===== config.mk =====
export PLATFORM = asap7
export DESIGN_NAME = serial_adder_flat
export DESIGN_NICKNAME = d
export VERILOG_FILES = /design/src/rtl/serial_adder_if.sv /design/src/rtl/serial_adder.sv /design/src/flat_wrapper.sv
export SDC_FILE = /design/constraint.sdc
export NUM_CORES = 1
export LEC_CHECK = 0
export BUFFER_PORTS_ARGS = -buffer_cell BUFx4_ASAP7_75t_R
export CORE_MARGIN = 1
export CORE_UTILIZATION = 30
export CORNER = TC
export CTS_CLUSTER_SIZE = 10
export DETAILED_ROUTE_END_ITERATION = 12
export SYNTH_ARGS = -nofsm -noshare
export SYNTH_HDL_FRONTEND = slang
export SYNTH_SLANG_ARGS = --single-unit

===== constraint.sdc =====
# times in ps, capacitances in fF
create_clock -name clk -period 770 [get_ports clk]
set_input_delay 154 -clock clk [delete_from_list [all_inputs] [get_ports clk]]
set_output_delay 154 -clock clk [all_outputs]
set_load 5 [all_outputs]

===== src/rtl/serial_adder_if.sv =====
// Operand/result bundle for the serial adder.
// The master side issues start with operands; the slave side returns registered results, busy and done.
interface serial_adder_if #(
    parameter int WIDTH = 32
);
    logic             start;
    logic             sub;
    logic [WIDTH-1:0] a;
    logic [WIDTH-1:0] b;
    logic             cin;
    logic [WIDTH-1:0] sum;
    logic             cout;
    logic             overflow;
    logic             zero;
    logic             busy;
    logic             done;

    modport master (
        output start, sub, a, b, cin,
        input  sum, cout, overflow, zero, busy, done
    );

    modport slave (
        input  start, sub, a, b, cin,
        output sum, cout, overflow, zero, busy, done
    );
endinterface


===== src/rtl/serial_adder.sv =====
// Multi-cycle adder/subtractor that processes CHUNK bits per clock, LSB chunk first.
// Results are assembled internally and published to sum/cout/overflow/zero on the final chunk edge.
module serial_adder #(
    parameter int WIDTH = 32,
    parameter int CHUNK = 8
) (
    input  logic          clk,
    input  logic          rst_n,
    serial_adder_if.slave bus,
    output logic [1:0]    dbg_state
);
    // Handshake: start is accepted on any rising edge where busy=0 (IDLE or DONE);
    // done is high for exactly one cycle, the cycle in which the new results first appear.
    localparam int NCH = WIDTH / CHUNK;
    localparam int KW  = (NCH > 1) ? $clog2(NCH) : 1;

    typedef enum logic [1:0] {
        IDLE = 2'd0,
        RUN  = 2'd1,
        DONE = 2'd2
    } state_t;

    state_t           state;
    state_t           state_nxt;
    logic [WIDTH-1:0] op_a;
    logic [WIDTH-1:0] op_b;
    logic [WIDTH-1:0] acc;
    logic [WIDTH-1:0] acc_nxt;
    logic             carry;
    logic [KW-1:0]    k;
    logic [CHUNK-1:0] ca;
    logic [CHUNK-1:0] cb;
    logic [CHUNK:0]   csum;
    logic             last;
    logic             accept;
    logic             msb_cin;
    int               base;

    // Chunk datapath: one CHUNK-wide add of the selected slice plus the running carry.
    always_comb begin
        base    = int'(k) * CHUNK;
        ca      = op_a[base +: CHUNK];
        cb      = op_b[base +: CHUNK];
        csum    = {1'b0, ca} + {1'b0, cb} + {{CHUNK{1'b0}}, carry};
        acc_nxt = acc;
        acc_nxt[base +: CHUNK] = csum[CHUNK-1:0];
        last    = (k == KW'(NCH - 1));
        accept  = bus.start && (state != RUN);
        // Carry into the top bit recovered from its sum bit: s = a ^ b ^ c_in.
        msb_cin = op_a[WIDTH-1] ^ op_b[WIDTH-1] ^ csum[CHUNK-1];
    end

    always_comb begin
        state_nxt = state;
        case (state)
            IDLE:    if (bus.start) state_nxt = RUN;
            RUN:     if (last) state_nxt = DONE;
            DONE:    state_nxt = bus.start ? RUN : IDLE;
            default: state_nxt = IDLE;
        endcase
    end

    always_ff @(posedge clk) begin
        if (!rst_n) begin
            state <= IDLE;
        end else begin
            state <= state_nxt;
        end
    end

    always_ff @(posedge clk) begin
        if (!rst_n) begin
            op_a         <= '0;
            op_b         <= '0;
            acc          <= '0;
            carry        <= 1'b0;
            k            <= '0;
            bus.sum      <= '0;
            bus.cout     <= 1'b0;
            bus.overflow <= 1'b0;
            bus.zero     <= 1'b1;
        end else if (accept) begin
            // Subtraction is a + ~b + 1, so the inversion and the forced carry happen at capture.
            op_a  <= bus.a;
            op_b  <= bus.sub ? ~bus.b : bus.b;
            carry <= bus.sub | bus.cin;
            k     <= '0;
        end else if (state == RUN) begin
            acc   <= acc_nxt;
            carry <= csum[CHUNK];
            k     <= k + KW'(1);
            if (last) begin
                bus.sum      <= acc_nxt;
                bus.cout     <= csum[CHUNK];
                bus.overflow <= csum[CHUNK] ^ msb_cin;
                bus.zero     <= (acc_nxt == '0);
            end
        end
    end

    assign bus.busy  = (state == RUN);
    assign bus.done  = (state == DONE);
    assign dbg_state = state;
endmodule


===== src/flat_wrapper.sv =====
// flat-port wrapper written by rule: the top's interface ports become plain ports
module serial_adder_flat 
#(
    parameter int WIDTH = 32,
    parameter int CHUNK = 8
)
  (clk, rst_n, dbg_state, bus_start, bus_sub, bus_a, bus_b, bus_cin, bus_sum, bus_cout, bus_overflow, bus_zero, bus_busy, bus_done);
  serial_adder_if #(.WIDTH(WIDTH)) bus_i ();
  input  logic clk;
  input  logic rst_n;
  output logic [1:0] dbg_state;
  input wire logic [$bits(bus_i.start)-1:0] bus_start;
  input wire logic [$bits(bus_i.sub)-1:0] bus_sub;
  input wire logic [$bits(bus_i.a)-1:0] bus_a;
  input wire logic [$bits(bus_i.b)-1:0] bus_b;
  input wire logic [$bits(bus_i.cin)-1:0] bus_cin;
  output wire logic [$bits(bus_i.sum)-1:0] bus_sum;
  output wire logic [$bits(bus_i.cout)-1:0] bus_cout;
  output wire logic [$bits(bus_i.overflow)-1:0] bus_overflow;
  output wire logic [$bits(bus_i.zero)-1:0] bus_zero;
  output wire logic [$bits(bus_i.busy)-1:0] bus_busy;
  output wire logic [$bits(bus_i.done)-1:0] bus_done;
  assign bus_i.start = bus_start;
  assign bus_i.sub = bus_sub;
  assign bus_i.a = bus_a;
  assign bus_i.b = bus_b;
  assign bus_i.cin = bus_cin;
  assign bus_sum = bus_i.sum;
  assign bus_cout = bus_i.cout;
  assign bus_overflow = bus_i.overflow;
  assign bus_zero = bus_i.zero;
  assign bus_busy = bus_i.busy;
  assign bus_done = bus_i.done;
  serial_adder #(.WIDTH(WIDTH), .CHUNK(CHUNK)) u_core (.clk(clk), .rst_n(rst_n), .bus(bus_i), .dbg_state(dbg_state));
endmodule

Word-level counts from Yosys, hierarchy flattened

Index checks and enable logic that the tools add are counted.

Shift-type cells: 4
Reduce and logical (&&, ||, !) cells: 8
Bitwise operators: 7
Mux-type cells: 8
Eq/ne operators: 6
Add/subtract/negate cells: 4

Operators by type and width:

| operator                                               | count |
|---|---|
| indexed part select 32 x 6 -> 8 bit                    | 2 |
| negation 5 -> 33 bit                                   | 1 |
| variable shift 8 x 33 -> 32 bit (first input constant) | 1 |
| indexed part select 8 x 33 -> 32 bit                   | 1 |
| bitwise mux 32 bit                                     | 1 |
| zero test 32 bit                                       | 1 |
| two-way mux 32 bit                                     | 1 |
| inverter 32 bit                                        | 1 |
| adder 8 x 8 -> 9 bit                                   | 1 |
| adder 9 x 1 -> 9 bit                                   | 1 |
| case mux 2 bit (3 select lines)                        | 1 |
| == test 2 bit (second input constant)                  | 2 |
| two-way mux 2 bit                                      | 2 |
| inequality test 2 x 1 -> 1 bit (second input constant) | 2 |
| AND reduction 2 bit                                    | 2 |
| two-way mux 1 bit                                      | 3 |
| AND reduction 3 bit                                    | 1 |
| bitwise XOR 1 bit                                      | 3 |
| adder 2 x 1 -> 2 bit (second input constant)           | 1 |
| == test 2 x 1 -> 1 bit (second input constant)         | 1 |
| zero test 2 bit                                        | 1 |
| inequality test 2 bit (second input constant)          | 1 |
| inverter 1 bit                                         | 2 |
| nonzero test 2 bit                                     | 1 |
| other kinds (3)                                        | 3 |

Output and inout bits: 39
Register bits after elaboration: 136
Bits of input ports: 69
Word-level logic and storage cells: 47

Logic depth before layout (Yosys ltp)

Gate-level depths: netlist of run 1.

Depth after elaboration: 6
Depth in mapped cells: 23

Worst setup path after synthesis of run 1

OpenSTA, ideal clock, no wires.

Path type: reg2reg
Start: register u_core.k[1]
End: register u_core.bus.zero (netlist name)
Stages on the path, launching flop included: 24
Library setup time: 19.8 ps
Buffers on the path: 4
Setup slack: -52.2 ps
Arrival time: 802.4 ps
Required time: 750.2 ps
Cell sequence: DFFHQNx1 BUFx2 BUFx2 BUFx2 BUFx2 OA211x2 AO21x1 FAx1 INVx1 OR3x1 AND4x1 OAI21x1 INVx1 MAJx2 MAJx2 FAx1 OA21x2 OA21x2 AND4x1 AND5x1 OAI21x1 OR5x1 NOR3x1 AO31x2

Longest elaborated chain between the ends: 6

Ends and longest elaborated chain:

| element                                                | RTL line                               | RTL |
|---|---|---|
| start: declaration                                     | serial_adder.sv:30                     | `logic [KW-1:0] k;` |
| start signal: assignment                               | serial_adder.sv:91                     | `k <= k + KW'(1);` |
| indexed part select 32 x 6 -> 8 bit (on tied branches) | serial_adder.sv:42, serial_adder.sv:43 |  |
| adder 8 x 8 -> 9 bit                                   | serial_adder.sv:44                     | `csum = {1'b0, ca} + {1'b0, cb} + {{CHUNK{1'b0}}, carry};` |
| adder 9 x 1 -> 9 bit                                   | serial_adder.sv:44                     |  |
| indexed part select 8 x 33 -> 32 bit                   | serial_adder.sv:46                     | `acc_nxt[base +: CHUNK] = csum[CHUNK-1:0];` |
| bitwise mux 32 bit                                     | serial_adder.sv:46                     |  |
| zero test 32 bit                                       | serial_adder.sv:96                     | `bus.zero <= (acc_nxt == '0);` |

Several ways; a longest one is shown, not always the timed one.
A chain may end at the register's enable or synchronous reset.

Final worst setup path of run 1

Start: register u_core.k[0]
End: register u_core.bus.zero (netlist name)

Longest elaborated chain between the ends: 6

Ends and longest elaborated chain:

| element                                                | RTL line |
|---|---|
| indexed part select 32 x 6 -> 8 bit (on tied branches) | serial_adder.sv:42, serial_adder.sv:43 |
| adder 8 x 8 -> 9 bit                                   | serial_adder.sv:44 |
| adder 9 x 1 -> 9 bit                                   | serial_adder.sv:44 |
| indexed part select 8 x 33 -> 32 bit                   | serial_adder.sv:46 |
| bitwise mux 32 bit                                     | serial_adder.sv:46 |
| zero test 32 bit                                       | serial_adder.sv:96 |

Several ways; a longest one is shown, not always the timed one.

==> results of run 1 <==
[cells by family (layout without fill, tap and decap cells)]
kind of cell,after synthesis,count (layout),synth area share [%]
simple gates,137,137,12.3
fa+ha+maj,7,7,1.10
flops,135,135,38.2
buf+inv,163,258,8.79
xor+xnor,40,40,6.23
compound gates,275,275,33.4
[where the power goes]
part           internal [W]  switching, W  leakage, nW  total (W)
logic             0.0000461     0.0000465         75.5  0.0000927
registers          0.000222    0.00000773         30.0   0.000230
clock network      0.000150     0.0000882         8.75   0.000238
[layer usage]
layer	global-route usage (%)	up-vias	routed length, um
M1	-	2789	-
M2	14.9	3796	936
M3	12.6	285	1080
M4	2.12	73	160
M5	2.38	4	92
M6	0	0	0
M7	0	-	0
[flip-flops by register name, summed over array words and instances, names as in the netlist]
signal / cells
u_core.op_b: 32
u_core.k: 2
u_core.bus.sum: 32
u_core.bus.zero: 1
u_core.bus.cout: 1
u_core.acc: 31
u_core.dbg_state: 2
u_core.carry: 1
u_core.bus.overflow: 1
u_core.op_a: 32
[metrics by stage]
stage | utilization [%] | worst slack, ps | instances | total power (W) | hold slack, ps
final | 35.5 | 74.9 | 988 | 0.000560 | 51.8
after global routing | 35.5 | 45.8 | 988 | 0.000575 | 54.1
after CTS | 35.5 | 73.5 | 988 | 0.000563 | 52.5
after detailed placement | 33.8 | 73.6 | 957 | 0.000329 | 52.5
after global placement | 33.8 | 81.4 | 957 | 0.000329 | 52.6
after floorplan | - | 2.56 | 757 | 0.000310 | 49.2
[worst reg2reg max path, delay by kind of cell, from the launching register on]
| family | cells | stage delay (ps) |
|---|---|---|
| compound gates | 6 | 172 |
| buf+inv | 4 | 104 |
| flops | 1 | 57 |
| fa+ha+maj | 4 | 121 |
| simple gates | 7 | 227 |
[layout make-up]
class / count / area, sq um
well taps: 136 / 3.97
multi-input cells: 459 / 54.6
flip-flops and latches: 135 / 39.4
clock inverters: 6 / 0.525
repair buffers: 116 / 11.7
inverters: 111 / 4.90
fillers: 1575 / 219
clock buffers: 25 / 5.38
[placed cells by master (no fill, tap or decap), types with 3 or more instances in the layout]
cell type,netlist,layout
OA211x2,49,49
AOI22x1,3,3
BUFx4,0,108
AO22x1,44,44
NAND3x1,3,3
OA21x2,38,38
INVx1,109,109
AND5x1,4,4
AND4x1,6,6
INVx5,0,3
AO221x1,3,3
INVx3,1,4
XNOR2x2,28,28
AND3x1,16,16
DFFHQNx1,135,134
OAI21x1,5,5
NAND2x1,45,45
MAJx2,4,4
AO32x1,3,3
BUFx3,2,9
OR3x1,9,9
AOI211x1,13,13
OAI22x1,23,23
OR2x2,6,6
AO21x1,54,54
AO211x2,14,14
XOR2x2,12,12
AOI21x1,19,19
FAx1,3,3
BUFx10,0,21
AND2x2,29,29
NOR2x1,12,12
OR4x1,4,4
[final timing paths]
check	startpoint	to	slack, ps	depth (start not counted)
setup / recovery	u_core.k[0]	u_core.bus.zero	75	21
hold / removal	u_core.op_b[3]	u_core.op_b[3]	52	1
setup reg to reg	u_core.k[0]	u_core.bus.zero	75	21
hold reg to reg	u_core.op_b[3]	u_core.op_b[3]	52	1
==> flow_summary.yaml, run 1 <==
timing:
  tightest_slew_ps: 257
  post-route-period-util_pct: 90.3
  finalSetupViolCount: 0
  max_freq_mhz: 1440
  slew-limit-headroom_pct: 19.6
  layout_min_cycle_time_ps: 695
  slew_violations: 0
  finClkSkew_ps: 5.44
  setup_tns_ps: 0
  rsz0062_at_grt: "no"
  hold_viol: 0
floorplan:
  die_w_um: 20.5
  rows: 68
  die_y_um: 20.5
  pin_count: 108
  core-area_sq_um: 339
  die_area_sq_um: 421
  initial_core_util_pct: 30.4
detailed_routing:
  drt-pass1-iter-count: 4
  antenna_left: 0
  routed_wl_um: 2270
  route.vias.total: 6947
  via_per_inst: 7.03
  drc_errors: 0
  wl_per_cell_um: 2.29
  drt-initial-drc-count: 197
finish:
  insertedDiodeCount: 0
  drive_gt1_share_pct: 39.6
  final_cell_area_sq_um: 120
  final_nets: 912
  syn_to_final_growth_pct: 16.9
placement:
  place_congestion: 0.562
  hpwl_um: 1690
  portBuffers: 107
  place_area_sq_um: 115
clocking:
  ctsResizeCount: 0
  cts.clk_slew.worst_paths_ps: 15
  clk_latency_ps: 85
  cts_buffer_depth: 2
  cts_inserted_buffers: 17
  cts_sinks: 135
  post-cts-setup-buffers: 0
  cts_tree: "built"
  htreeDepth: 4
  root_buffer: "BUFx4"
  ctsHoldBuffers: 0
synthesis:
  yosys_warnings: 1
  synth-seq-cells: 135
  async_reset_ff_share_pct: 0
  netlist.area_leader.share_pct: 38.2
  netlist_instances: 757
  synth_area_leader_cell: "DFFHQNx1"
  netlist_area_sq_um: 103
  synth_nets: 829
  synth-main-ff-cell: "DFFHQNx1"
  synthTopCellsByCount: "DFFHQNx1, INVx1, AO21x1, OA211x2"
  yosysSeqAreaShare_pct: 38.2
  synth_area_leaders: "DFFHQNx1, AO22x1, OA211x2, INVx1, AO21x1"
  synth.most_common_cell: "DFFHQNx1"
  netlist-cell-type-count: 42
  avgSynthCellArea_sq_um: 0.136
power:
  powerDensity_nw_per_um2: 4650
  p_leak_nw: 114
  vdd_ir_drop_max_uv: 1280
grt:
  grt_pass1_vias: 6518
  grt_max_degree: 60
  grt_pass1_wl_um: 3490
  grt_overflow_total: 0
  grtUsageTotal_pct: 6.55
worst_setup_path:
  arrival_ps: 765
  crit_family: "simple AND/OR/NAND/NOR gates"
  crit_required_ps: 840
  critical_path_class: "flop to flop"
  critical-path-max-stage-delay_ps: 57
  cp_cell_sequence: "INVx2, OA211x2, AO21x1, FAx1, INVx1, OR3x1, AND4x1, OAI21x1, INVx1, MAJx2, MAJx2, FAx1, BUFx3, AND3x1, AO21x1, AND4x1, AND5x1, OAI21x1, OR5x1, NOR3x1, AO31x2"
  critPathCaptureType: "flop"
  startpoint_type: "flop"
  critical_path_buf_inv_count: 4
  slowest_stage: "DFFHQNx1"
  cp_max_fo: 18
flow_run:
  maxCapViolCount: 0
run_status:
  status: "complete, no violations"
worst_hold_path:
  hold_path.class: "flop to flop"
(Power assumes the default switching activity.)
==> run 2, diff against run 1 <==
==> constraint.sdc (replaced) <==
# times in ps, capacitances in fF
create_clock -name clk -period 776 [get_ports clk]
set_input_delay 155.2 -clock clk [delete_from_list [all_inputs] [get_ports clk]]
set_output_delay 155.2 -clock clk [all_outputs]
set_load 10 [all_outputs]
==> run 2 against run 1 <==
Effect of this change: via count down 1.3%; clock-buffer cell count shrank 3; worst setup slack worse by 9.8 ps; clock power decreased by 5%; die area unchanged; power fell by 2.2%; global-route usage is essentially flat; sequential cell count is the same; combinational power barely moved; core utilization decreased by 0.065 points; maximum frequency shrank 2.2%.
==> flow_summary.yaml, run 2 (synthesized netlist as in run 1, its figures left out) <==
floorplan:
  die_area_sq_um: 421
  rows: 68
  core-area_sq_um: 339
  die_y_um: 20.5
  initial_core_util_pct: 30.4
  die_w_um: 20.5
  pin_count: 108
placement:
  place_area_sq_um: 115
  portBuffers: 107
  hpwl_um: 1700
  dp.cells: 957
  place_congestion: 0.557
finish:
  mostFrequentLayoutCell: "DFFHQNx1"
  mostFrequentLayoutCells: "DFFHQNx1, INVx1, BUFx4"
  syn_to_final_growth_pct: 16.7
  insertedDiodeCount: 0
  fillers: 1571
  top_regs: "u_core.bus.sum x32, u_core.op_a x32, u_core.op_b x32"
  final_nets: 912
  drive_gt1_share_pct: 39.5
  final_cell_area_sq_um: 120
  fin_cells: 987
clocking:
  cts_buffer_depth: 2
  ctsHoldBuffers: 0
  cts_tree: "built"
  cts.clk_slew.worst_paths_ps: 16
  cts_inserted_buffers: 17
  cts_sinks: 135
  clk_latency_ps: 86
  post-cts-setup-buffers: 0
  htreeDepth: 4
  ctsResizeCount: 0
  root_buffer: "BUFx4"
worst_setup_path:
  cp_max_fo: 25
  critical_path_buf_inv_count: 3
  critical-path-max-stage-delay_ps: 106
  startpoint_type: "flop"
  slowest_stage: "DFFHQNx2"
  cp_cell_sequence: "BUFx3, AND2x2, AO211x2, AOI22x1, AO211x2, OAI21x1, INVx1, MAJx2, MAJx2, FAx1, BUFx3, OA21x2, OA21x2, AND4x1, AND5x1, OAI21x1, OR5x1, NOR3x1, AO31x2"
  crit_required_ps: 848
  critical_path_class: "flop to flop"
  arrival_ps: 782
  crit_family: "compound AO/OA/AOI/OAI gates"
  cp_num_cells: 19
  critPathCaptureType: "flop"
  rr_worst_depth: 19
timing:
  setup_tns_ps: 0
  slew_violations: 0
  rsz0062_at_grt: "no"
  layout_min_cycle_time_ps: 711
  finalSetupViolCount: 0
  max_freq_mhz: 1410
  slew-limit-headroom_pct: 23.0
  tightest_slew_ps: 247
  finClkSkew_ps: 6.04
  post-route-period-util_pct: 91.6
  hold_viol: 0
worst_hold_path:
  holdPathStages: 1
  hold_path.class: "flop to flop"
detailed_routing:
  routed_wl_um: 2280
  route.vias.total: 6854
  antenna_left: 0
  wl_per_cell_um: 2.31
  drc_errors: 0
  drt-initial-drc-count: 171
  via_per_inst: 6.94
  drt-pass1-iter-count: 4
run_status:
  status: "complete, no violations"
grt:
  grt_overflow_total: 0
  grtUsageTotal_pct: 6.59
  grt_max_degree: 60
  grt_pass1_wl_um: 3500
  grt_pass1_vias: 6374
power:
  powerDensity_nw_per_um2: 4560
  vdd_ir_drop_max_uv: 1510
  power.total_w: 0.000548
  p_leak_nw: 114
flow_run:
  maxCapViolCount: 0
[run 2: changes by cell type in the layout (fill, tap and decap cells not counted), sizes merged]
cell / change
BUF: -3
INV: +2
[run 2: cell type report]
type | count | area (sq um) | share of cell area, %
flip-flops and latches | 135 | 39.4 | 32.8
multi-input cells | 459 | 54.6 | 45.4
clock inverters | 8 | 0.671 | 0.558
inverters | 111 | 4.90 | 4.07
repair buffers | 116 | 11.8 | 9.79
well taps | 136 | 3.97 | 3.30
clock buffers | 22 | 4.96 | 4.12
[run 2: path summary, 6_finish.rpt]
kind,from,endpoint,slack [ps]
hold / removal,u_core.op_b[12],u_core.op_b[12],52
hold reg to reg,u_core.op_b[12],u_core.op_b[12],52
setup reg to reg,u_core.k[1],u_core.bus.zero,65
setup / recovery,u_core.k[1],u_core.bus.zero,65
[run 2: worst register-to-register path: stages (launching register included)]
cell and delay, ps:
DFFHQNx2 106, BUFx3 63, AND2x2 46, AO211x2 31, AOI22x1 28, AO211x2 34
OAI21x1 25, INVx1 17, MAJx2 25, MAJx2 26, FAx1 44, BUFx3 29
OA21x2 24, OA21x2 21, AND4x1 30, AND5x1 45, OAI21x1 13, OR5x1 51
NOR3x1 18, AO31x2 22
[run 2: where the power goes]
| group | internal (W) | switching [W] |
|---|---|---|
| combinational | 0.0000459 | 0.0000468 |
| sequential | 0.000220 | 0.00000783 |
| clock | 0.000140 | 0.0000871 |
| total | 0.000406 | 0.000142 |
[run 2: per-stage QoR]
stage / setup slack (ps) / hold slack, ps / utilization (%)
after CTS: 69.1 / 52.9 / 35.5
after floorplan: 2.30 / 49.2 / -
after global placement: 77.5 / 52.9 / 33.8
after global routing: 41.9 / 55.1 / 35.5
final: 65.1 / 52.1 / 35.5
after detailed placement: 71.3 / 52.8 / 33.8
[run 2: routing by layer]
metal / part of all wire, % / vias to the layer above / wire length (um) / GRT usage [%]
M7: 0 / - / 0 / 0
M6: 0 / 0 / 0 / 0
M3: 47 / 279 / 1080 / 12.5
M1: - / 2788 / - / -
M4: 7.0 / 70 / 159 / 2.49
M5: 3.3 / 0 / 75 / 1.98
M2: 42 / 3717 / 962 / 15.2
